File: src/rtl/multicycle_control_unit.sv
// multicycle_control_unit: FSM stepping MIPS instructions through FETCH/DECODE/EXECUTE/MEMORY/WRITEBACK; MCU_PERF_COUNTERS_EN adds instr/cycle counters
module multicycle_control_unit #(
  parameter int ALUOP_W      = 4,
  parameter int OVF_SUPPRESS = 1,
  parameter int STATE_W      = 3
) (
  input  logic               CLK,
  input  logic               RST,
  input  logic [31:0]        instr,
  input  logic               ihit,
  input  logic               dhit,
  input  logic               zero,
  input  logic               overflow,
  output logic               iREN,
  output logic               dREN,
  output logic               dWEN,
  output logic               IRWr,
  output logic               PCWr,
  output logic [1:0]         PCSrc,
  output logic               RegWr,
  output logic [1:0]         RegDst,
  output logic [1:0]         ALUSrc,
  output logic               ExtOp,
  output logic [ALUOP_W-1:0] ALUop,
  output logic               mem2reg,
  output logic               lui,
  output logic               jal,
  output logic               halt,
  output logic [STATE_W-1:0] state
`ifdef MCU_PERF_COUNTERS_EN
  ,
  output logic [31:0]        instr_cnt,
  output logic [31:0]        cycle_cnt
`endif
);
  typedef enum logic [2:0] {
    S_FETCH = 3'd0, S_DECODE = 3'd1, S_EXECUTE = 3'd2,
    S_MEMORY = 3'd3, S_WRITEBACK = 3'd4, S_HALT = 3'd5
  } state_t;
  localparam logic [ALUOP_W-1:0] A_SLL = ALUOP_W'(0), A_SRL = ALUOP_W'(1), A_ADD = ALUOP_W'(2),
    A_SUB = ALUOP_W'(3), A_AND = ALUOP_W'(4), A_OR = ALUOP_W'(5), A_XOR = ALUOP_W'(6),
    A_NOR = ALUOP_W'(7), A_SLT = ALUOP_W'(8), A_SLTU = ALUOP_W'(9);
  state_t r_state, w_next;
  logic [31:0] r_ir;
  logic r_ovf, r_halt;
  logic [5:0] w_op, w_fn;
  logic w_valid, w_extop, w_ovf_op, w_unused;
  logic [1:0] w_alusrc;
  logic [ALUOP_W-1:0] w_aluop;
  logic w_rtype, w_j, w_jal, w_beq, w_bne, w_jr, w_lw, w_sw, w_lui;
  assign w_op     = r_ir[31:26];
  assign w_fn     = r_ir[5:0];
  assign w_unused = ^r_ir[25:6];
  assign w_rtype  = w_op == 6'h00;
  assign w_j      = w_op == 6'h02;
  assign w_jal    = w_op == 6'h03;
  assign w_beq    = w_op == 6'h04;
  assign w_bne    = w_op == 6'h05;
  assign w_lui    = w_op == 6'h0f;
  assign w_lw     = w_op == 6'h23;
  assign w_sw     = w_op == 6'h2b;
  assign w_jr     = w_rtype & (w_fn == 6'h08);
  assign w_ovf_op = (w_op == 6'h08) | (w_rtype & ((w_fn == 6'h20) | (w_fn == 6'h22)));
  // instruction decode: ALU controls and legality of the opcode/funct held in IR
  always_comb begin
    w_valid  = 1'b1;
    w_aluop  = A_ADD;
    w_alusrc = 2'd1;
    w_extop  = 1'b1;
    case (w_op)
      6'h00: begin
        w_alusrc = 2'd0;
        w_extop  = 1'b0;
        case (w_fn)
          6'h00: begin w_aluop = A_SLL; w_alusrc = 2'd2; end
          6'h02: begin w_aluop = A_SRL; w_alusrc = 2'd2; end
          6'h08: w_aluop = A_SLL;
          6'h20, 6'h21: w_aluop = A_ADD;
          6'h22, 6'h23: w_aluop = A_SUB;
          6'h24: w_aluop = A_AND;
          6'h25: w_aluop = A_OR;
          6'h26: w_aluop = A_XOR;
          6'h27: w_aluop = A_NOR;
          6'h2a: w_aluop = A_SLT;
          6'h2b: w_aluop = A_SLTU;
          default: w_valid = 1'b0;
        endcase
      end
      6'h04, 6'h05: begin w_aluop = A_SUB; w_alusrc = 2'd0; end
      6'h02, 6'h03, 6'h08, 6'h09, 6'h23, 6'h2b, 6'h3f: w_valid = 1'b1;
      6'h0a: w_aluop = A_SLT;
      6'h0b: w_aluop = A_SLTU;
      6'h0c: begin w_aluop = A_AND; w_extop = 1'b0; end
      6'h0d, 6'h0f: begin w_aluop = A_OR; w_extop = 1'b0; end
      6'h0e: begin w_aluop = A_XOR; w_extop = 1'b0; end
      default: w_valid = 1'b0;
    endcase
  end
  // per-state datapath controls and next-state selection; everything is zero while RST
  always_comb begin
    {iREN, dREN, dWEN, IRWr, PCWr, RegWr, ExtOp, mem2reg, lui, jal} = '0;
    PCSrc  = 2'd0;
    RegDst = 2'd0;
    ALUSrc = 2'd0;
    ALUop  = '0;
    w_next = r_state;
    if (!RST) case (r_state)
      S_FETCH: begin
        iREN   = 1'b1;
        IRWr   = ihit;
        PCWr   = ihit;
        w_next = ihit ? S_DECODE : S_FETCH;
      end
      S_DECODE: begin
        PCWr   = w_j | w_jal;
        PCSrc  = (w_j | w_jal) ? 2'd2 : 2'd0;
        RegWr  = w_jal;
        RegDst = w_jal ? 2'd2 : 2'd0;
        jal    = w_jal;
        w_next = (w_op == 6'h3f) ? S_HALT : (w_j | w_jal | ~w_valid) ? S_FETCH : S_EXECUTE;
      end
      S_EXECUTE: begin
        ALUop  = w_aluop;
        ALUSrc = w_alusrc;
        ExtOp  = w_extop;
        PCWr   = (w_beq & zero) | (w_bne & ~zero) | w_jr;
        PCSrc  = w_jr ? 2'd3 : (w_beq | w_bne) ? 2'd1 : 2'd0;
        w_next = (w_beq | w_bne | w_jr) ? S_FETCH : (w_lw | w_sw) ? S_MEMORY : S_WRITEBACK;
      end
      S_MEMORY: begin
        ALUop  = A_ADD;
        ALUSrc = 2'd1;
        ExtOp  = 1'b1;
        dREN   = w_lw;
        dWEN   = w_sw;
        w_next = !dhit ? S_MEMORY : w_sw ? S_FETCH : S_WRITEBACK;
      end
      S_WRITEBACK: begin
        RegWr   = !((OVF_SUPPRESS != 0) && r_ovf && w_ovf_op);
        RegDst  = {1'b0, w_rtype};
        mem2reg = w_lw;
        lui     = w_lui;
        w_next  = S_FETCH;
      end
      S_HALT: w_next = S_HALT;
      default: w_next = S_FETCH;
    endcase
    halt  = r_halt & ~RST;
    state = RST ? '0 : STATE_W'(r_state);
  end
  // state, instruction register, latched overflow and sticky halt
  always_ff @(posedge CLK) begin
    if (RST) begin
      r_state <= S_FETCH;
      r_ir    <= '0;
      r_ovf   <= 1'b0;
      r_halt  <= 1'b0;
    end else begin
      r_state <= w_next;
      if (IRWr) r_ir <= instr;
      if (r_state == S_EXECUTE) r_ovf <= overflow;
      if (w_next == S_HALT) r_halt <= 1'b1;
    end
  end
`ifdef MCU_PERF_COUNTERS_EN
  // retired-instruction and active-cycle counters, frozen once halted
  always_ff @(posedge CLK) begin
    if (RST) begin
      instr_cnt <= '0;
      cycle_cnt <= '0;
    end else if (r_state != S_HALT) begin
      cycle_cnt <= cycle_cnt + 32'd1;
      if (r_state == S_DECODE && w_op != 6'h3f) instr_cnt <= instr_cnt + 32'd1;
    end
  end
`endif
endmodule

File: config.mk
export PLATFORM = ihp-sg13g2
export DESIGN_NAME = multicycle_control_unit
export DESIGN_NICKNAME = d
export VERILOG_FILES = /design/src/rtl/multicycle_control_unit.sv
export SDC_FILE = /design/constraint.sdc
export NUM_CORES = 1
export LEC_CHECK = 0
export BUFFER_PORTS_ARGS = -buffer_cell sg13g2_buf_2
export CAP_MARGIN = 40
export CORE_MARGIN = 30
export CORE_UTILIZATION = 51
export DETAILED_ROUTE_END_ITERATION = 12
export PLACE_DENSITY_LB_ADDON = 0.3
export SYNTH_ARGS = -nofsm -noshare
export SYNTH_HDL_FRONTEND = slang
export SYNTH_SLANG_ARGS = --single-unit
File: constraint.sdc
create_clock -name CLK -period 1.54 [get_ports CLK]
set_clock_uncertainty 0.15 [all_clocks]
set_input_delay 0.154 -clock CLK [delete_from_list [all_inputs] [get_ports CLK]]
set_output_delay 0.154 -clock CLK [all_outputs]
set_load 0.01 [all_outputs]
# --- Yosys cells after proc, flatten, opt, wreduce, memory -nomap -nowiden ---
# Index checks and enable logic that the tools add are counted.
op_classes:
  bitwise: 17
  reduce_logical: 13
  eq_ne: 33
  mux: 49
ops:
  columns: ["cell", "n"]
  rows:
  - ["equality test 6 bit (second input constant)", 13]
  - ["equality test 6 x 4 -> 1 bit (second input constant)", 9]
  - ["one-hot mux 4 bit (9 select lines)", 1]
  - ["one-hot mux 4 bit (7 select lines)", 1]
  - ["two-way mux 1 bit", 21]
  - ["two-way mux 3 bit", 7]
  - ["equality test 6 x 2 -> 1 bit (second input constant)", 3]
  - ["two-way mux 2 bit", 8]
  - ["one-hot mux 2 bit (2 select lines)", 4]
  - ["one-hot mux 3 bit (5 select lines)", 1]
  - ["OR reduction 15 bit", 1]
  - ["OR reduction 13 bit", 1]
  - ["equality test 6 x 3 -> 1 bit (second input constant)", 2]
  - ["logical NOT 6 bit", 2]
  - ["OR reduction 2 bit", 5]
  - ["equality test 3 bit (second input constant)", 3]
  - ["OR 1 bit", 9]
  - ["one-hot mux 4 bit (2 select lines)", 1]
  - ["equality test 3 x 2 -> 1 bit (second input constant)", 2]
  - ["one-hot mux 1 bit (2 select lines)", 3]
  - ["bitwise AND 1 bit", 5]
  - ["OR reduction 5 bit", 1]
  - ["two-way mux 4 bit", 1]
  - ["equality test 3 x 1 -> 1 bit (second input constant)", 1]
  - ["5 further kinds", 7]
word_totals:
  register_bits: 37
  elab_cells: 116
  output_inout_bits: 24

# --- Depth between registers and ports, before layout ---
# Gate-level depths: netlist of run 1.
depth:
  depth_word: 11
  mapped_depth: 7
  depth_no_buf: 5

# --- Worst setup path before layout of run 1 ---
# OpenSTA, ideal clock, no wires.
synth_path:
  path_kind: "register to output"
  start: "register r_state[1]"
  end: "output port PCWr"
  setup_slack_ns: 0.366
  stages_incl_launch_ff: 6
  arrival_time_ns: 0.870
  required_ns: 1.236
  cell_sequence: "dfrbpq_1 nand2b_2 nor3_2 nand4_1 o21ai_1 nand3b_1"
synth_via:
  elab_chain_cells: 3
  word_cells_on_any_way: 5
synth_rtl:
  columns: ["element", "line_no", "source"]
  rows:
  - ["from (decl)", "43", "state_t r_state, w_next;"]
  - ["from (signal assigned)", "159", "r_state <= w_next;"]
  - ["equality test 3 x 2 -> 1 bit, or another cell as far along", "107", "if (!RST) case (r_state)"]
  - ["one-hot mux 1 bit (3 select lines) *", "107", null]
  - ["two-way mux 1 bit *", "107", null]
  - ["to (decl)", "18", "output logic PCWr,"]
# Mark *: on every way between the ends. The rest lies on a longest branch, timed or not.

# --- Final worst setup path of run 1 ---
layout_path:
  start: "register r_ir[27]"
  end: "output port PCWr"
layout_via:
  elab_chain_cells: 6
  word_cells_on_any_way: 13
layout_rtl:
  columns: ["element", "line_no", "source"]
  rows:
  - ["from (decl)", "44", "logic [31:0] r_ir;"]
  - ["from (signal assigned)", "160", "if (IRWr) r_ir <= instr;"]
  - ["equality test 6 x 3 -> 1 bit (on tied branches)", "57, 58", null]
  - ["bitwise AND 1 bit", "126", "PCWr = (w_beq & zero) | (w_bne & ~zero) | w_jr;"]
  - ["OR 1 bit (2 in series)", "126", null]
  - ["one-hot mux 1 bit (3 select lines) *", "107", null]
  - ["two-way mux 1 bit *", "107", null]
# Marked as above.

==> results of run 1 <==
-- layout by cell type (no fill, tap or decap), types with 9 or more instances in the layout --
cell type	count
nand3_1	11
tiehi	17
dlygate4sd3_1	13
o21ai_1	9
inv_1	10
nor2_1	20
a21oi_1	26
buf_2	43
dfrbpq_1	11
buf_1	30
nand2_1	22
nand2_2	11
nor3_1	11
-- cell families (layout without fill, tap and decap cells) --
kind of cell           Yosys count  count (layout)  share of synthesized area (%)
flip-flops                      17              17                           31.9
AO/OA/AOI/OAI                   43              43                           16.1
XOR/XNOR                         1               1                          0.556
buffers and inverters           23             102                           10.8
AND/OR/NAND/NOR                112             112                           40.4
other                            1              17                          0.278
-- state kept, by name, summed over array words and instances, names as in the netlist --
register / cells
r_ovf: 1
r_ir: 12
r_halt: 1
r_state: 3
-- layout make-up --
cell class	instances	area [um2]
multi-input cells	156	1510
fillers	262	1400
flip-flops and latches	17	844
repair buffers	86	820
tie cells	17	123
clock buffers	5	72.6
inverters	8	49.0
clock inverters	3	16.3
-- worst min-delay path by stage --
| stage | start | to | slack, ps | cells after the start |
|---|---|---|---|---|
| 5_1_grt | ihit | r_ir[1] | 90 | 5 |
| 6_report | ihit | r_ir[29] | 90 | 5 |
| 3_3_place_gp | r_ovf | r_ovf | 160 | 2 |
| 4_1_cts | ihit | r_ir[29] | 80 | 5 |
| 3_5_place_dp | r_ovf | r_ovf | 160 | 2 |
| 2_1_floorplan | instr[27] | r_ir[27] | 100 | 2 |
-- cell usage after synthesis --
master	n
a221oi_1	2
nand2_1	22
and2_1	1
nand4_1	3
nand2b_1	6
or3_1	2
a21oi_1	26
nor2b_1	5
buf_2	3
nor2_1	21
nor3_2	2
o21ai_1	9
nand2_2	11
nor4_1	1
nor2_2	1
nor4_2	2
a21o_1	4
buf_1	2
tiehi	1
nand3_1	11
nor3_1	11
and4_1	1
nor2b_2	1
buf_8	5
xor2_1	1
a22oi_1	2
dfrbpq_1	17
or4_1	2
or2_1	4
inv_4	1
buf_4	5
nand2b_2	1
inv_1	7
nand3b_1	4
-- critical path, stage by stage (launching register included) --
cell	delay, ps
dfrbpq_1	200
nor4_2	200
buf_1	120
nand4_1	120
o21ai_1	140
nand3b_1	100
buf_2	100
-- routing by layer --
metal	up-vias	track usage [%]	wire length, um
Metal5	-	0	0
Metal4	0	0	218
Metal3	41	8.06	2830
Metal2	709	12.6	3340
Metal1	855	-	-
-- power by group through the flow --
stage | Clock, mW | Sequential (mW) | Combinational [mW]
floorplan | 0 | 0.642 | 0.144
global placement | 0 | 0.649 | 0.183
detailed placement | 0 | 0.650 | 0.185
CTS | 0.245 | 0.643 | 0.207
global route | 0.270 | 0.648 | 0.242
finish | 0.238 | 0.647 | 0.220
-- timing repair --
action / in CTS / in global routing
hold buffers: 13 / 0
gates resized for setup: 0 / 10
setup buffers: 1 / 11
setup endpoints to repair: 1 / 10
pin swaps: 1 / 6
endpoints found under the hold margin: 13 / 0
cloned: 0 / 0
-- metrics by stage --
step	hold WS (ps)	utilization [%]	setup slack (ps)	area, um2
6_report	85.7	71.0	70.3	3430
5_1_grt	93.9	71.0	-28.9	3430
3_5_place_dp	157	62.3	146	3010
3_3_place_gp	158	62.3	180	3010
4_1_cts	83.2	68.7	9.33	3320
2_1_floorplan	99.5	-	366	2730
==> impl_results.md, run 1 <==
- Outcome: finished, final reports clean
- Flops & latches, synth: 17
- Clk slew on worst S/H paths: 40 ps
- Area contributors post-synth: dfrbpq_1 (32%), a21oi_1 (9.0%), nand2_1 (6.1%)
- Setup TNS Final: 0 ps
- Critical path launch point: r_ir[27]
- Post-DR wirelength/cell: 21.9 um
- P_int: 858 uW
- RD Place Congestion: 0.557
- Vias per cell: 5.50
- Worst setup EP type: output pin
- Critical path type: reg2out
- Detail Route Antenna Nets: 0
- I/O pin cnt: 62
- Unrepaired setup endpoints after global routing: true
- Antenna cells: 0
- FF-to-FF setup slack: 230 ps
- CP arrival: 1170 ps
- CP Launch Type: flop
- GRT overflow: 0
- Final setup viols: 0
- FF-to-FF Start: r_state[1]
- Leakage: 105 nW
- Cell taking the most area after synthesis: dfrbpq_1
- Worst-case reg-to-reg path depth: 7
- Placed wire-length estimate: 5000 um
- Post-Syn Instances: 197
- Clock power share: 21.6%
- Post-route minimum period: 1470 ps
- CTS root buf: buf_4
- Clock Latency Late Sink: 190 ps
- CTS tree: done
- VDD IR-drop max: 3070 uV
- Total Wirelength: 6380 um
- Layout area overhead: 31.5%
- Comb pwr share: 19.9%
- Share of cells above drive strength 1: 26.0%
- Initial antenna violation count: 0
- Longest Clk Path Bufs: 2
- Die Area: 17,300 um2
- Number of global-route vias before repair: 1,555
- Row cnt: 18
- Share of Yosys cell area claimed by the top area cell type: 31.9%
- Sequential fraction of the synthesis area: 31.9%
- Initial Utilization: 54.0%
- Mapped Avg Cell Area: 13.2 um2
- CTS Buf Count: 5
- Die H: 132 um
- First-pass DRT Iterations: 4
- Worst min path class: in2reg
- Mapped cell area: 2610 um2
- CTS sink cnt: 17
- First-pass GRT wire length: 9780 um
- NumNets Final: 329
- GRT Resource Usage Total: 5.04%
- Syn. warnings: 1
- CP Max Fanout: 4
- DRC errors left: 0
- Least-Margin Pin Slew: 223 ps
- Switch share: 22.4%
- Final Max Slew Viols: 0
- 1st-iter DRT viols: 80
- Port-buffer cells: 41
- Worst Path Required: 1240 ps
- H-tree levels: 2
- Post-synthesis cell type count: 34
- Tap cells: 0
- Rel. slew slack: 91.1%
- Reg power frac: 58.5%
- Tot Pwr: 1.11 mW
- Die Wd: 132 um
- Largest net degree at the start of global routing: 9
- Hold Violations, Final: 0
- DR vias: 1,605
- Maxcap violations: 0
- Pwr dens: 322 nW/um2
- Max-fanout violation count: 0
- Placed cells: 259
- Core area: 4830 um2
- Final Instance Count excl. Fillers: 292
- Switching power: 247 uW
- Setup crit end: PCWr
- Peak Freq: 680 MHz
- RR Endpoint: r_ir[27]
- Tcrit/Tclk final: 95.4%
Power figures use the tool's default switching activity.
==> run 2: changes to the inputs <==
==> constraint.sdc (replaced) <==
create_clock -name CLK -period 1.54 [get_ports CLK]
set_clock_uncertainty 0.15 [all_clocks]
set_input_delay 0.077 -clock CLK [delete_from_list [all_inputs] [get_ports CLK]]
set_output_delay 0.077 -clock CLK [all_outputs]
set_load 0.005 [all_outputs]
==> run 2 against run 1 <==
Net effect:
- first-iteration DRC count is 61% higher
- register-to-register slack better by 70 ps
- sequential power hardly changed
- highest routed layer unchanged
- critical endpoint unchanged
- worst hold slack worse by 74 ps
- largest power group unchanged
- utilization is 1.9 points lower
- clock power hardly changed
- global-route usage is 0.074 points higher
- cell count is 4.5% lower
- total power is 1.0% lower
==> impl_results.md, run 2 (synthesis gave the netlist of run 1 again) <==
- NumNets Final: 316
- RD Place Congestion: 0.556
- Final instance area: 3340 um2
- Least-Margin Pin Slew: 229 ps
- Number of flip-flops in the largest register: 12
- Metal3 GRT Util: 7.86%
- Tcrit/Tclk final: 94.7%
- Critical path type: reg2out
- Placed wire-length estimate: 5050 um
- 1st-iter DRT viols: 129
- Initial Utilization: 54.0%
- Row cnt: 18
- Die Area: 17,300 um2
- Detail Route Antenna Nets: 0
- Initial antenna violation count: 0
- Antenna cells: 0
- Maxcap violations: 0
- CP Max Fanout: 8
- I/O pin cnt: 62
- CP arrival: 1230 ps
- Leakage: 111 nW
- Die H: 132 um
- Total Wirelength: 6530 um
- Core area: 4830 um2
- GR Util Metal4: 0%
- Worst min path class: in2reg
- Max-fanout violation count: 0
- First-pass GRT wire length: 9960 um
- Clk slew on worst S/H paths: 40 ps
- CTS root buf: buf_4
- CTS tree: done
- Final Max Slew Viols: 0
- Port-buffer cells: 41
- Commonest non-fill, non-tap cells in the layout: buf_2 (44), a21oi_1 (26), nand2_1 (22)
- Largest Register: r_ir
- GRT overflow: 0
- Outcome: finished, final reports clean
- Pwr dens: 328 nW/um2
- Rel. slew slack: 90.9%
- Worst Path Required: 1310 ps
- Hold Violations, Final: 0
- CP Launch Type: flop
- Largest net degree at the start of global routing: 9
- Layout Utilization: 69.1%
- Clock Latency Late Sink: 190 ps
- Unrepaired setup endpoints after global routing: true
- Worst setup EP type: output pin
- Vias per cell: 5.61
- First-pass DRT Iterations: 4
- H-tree levels: 2
- GR Util Metal2: 13.2%
- Largest stage delay, worst path: 250 ps
- Top delay family on crit path: simple AND/OR/NAND/NOR gates
- Tap cells: 0
- Layout area overhead: 28.0%
- Longest Clk Path Bufs: 2
- Top Usage Layer GRT: Metal2
- Slowest stage cell, crit path: dfrbpq_1
- Post-route minimum period: 1460 ps
- DR vias: 1,565
- Top Registers: r_ir: 12 flops, r_state: 3 flops
- CTS Buf Count: 5
- CTS sink cnt: 17
- Most common cell after layout, fill and taps aside: buf_2
- Buffers & Inverters on Critical Path: 2
- DRC errors left: 0
- GRT Resource Usage Total: 5.12%
- Share of cells above drive strength 1: 25.8%
- Placed cell area: 2990 um2
- Die Wd: 132 um
- Setup TNS Final: 0 ps
- Cell repeated most along the worst path: buf_2
- Post-DR wirelength/cell: 23.4 um
- Cell Chain, Critical Path: buf_2 -> nor3_2 -> nand4_1 -> o21ai_1 -> nand3b_1 -> buf_2
- Number of global-route vias before repair: 1,558
- Peak Freq: 686 MHz
- Final setup viols: 0
- VDD IR-drop max: 3100 uV
-- run 2: repair_timing --
item | in CTS | in global routing
gates resized for setup | 0 | 6
setup buffers | 0 | 1
hold buffers | 14 | 0
endpoints found under the setup margin | 0 | 5
endpoints found under the hold margin | 14 | 0
-- run 2: worst paths after layout --
kind | startpoint | endpoint | slack (ps) | cells past startpoint
min reg2reg | r_ovf | r_ovf | 170 | 2
max | r_state[0] | PCWr | 80 | 6
max reg2reg | r_state[1] | r_ir[29] | 300 | 6
min | ihit | r_ir[1] | 10 | 5
-- run 2: layer usage --
layer	up-vias	wire, um
Metal1	830	-
Metal2	702	3540
Metal3	33	2810
Metal4	0	181
Metal5	-	0
-- run 2: worst register-to-register path: stages, from the launching register on --
cell and delay [ps]:
dfrbpq_2 230, nor4_2 230, nand2_2 130, inv_4 70, buf_2 160, nand2_2 80, a21oi_1 70
-- run 2: through the flow --
stage          setup slack (ps)  hold WS, ps  std cells  power [mW]
2_1_floorplan               466         22.5        213       0.782
3_3_place_gp                300         94.2        256       0.826
3_5_place_dp                254         97.3        256       0.832
4_1_cts                    34.9         7.66        278        1.09
5_1_grt                   -38.8         26.2        279        1.14
6_report                   81.5         11.8        279        1.09
-- run 2: final cells by class --
class | instances | area (um2)
Clock buffer | 5 | 72.6
Clock inverter | 3 | 16.3
Fill cell | 254 | 1500
Inverter | 8 | 49.0
Multi-Input combinational cell | 156 | 1510
Sequential cell | 17 | 835
Tie cell | 17 | 123
Timing Repair Buffer | 73 | 737
-- run 2: report_power, final --
group	switching [mW]	total (mW)	internal [mW]
combinational	0.109	0.209	0.0997
sequential	0.0204	0.645	0.624
clock	0.116	0.241	0.125
total	0.245	1.09	0.849
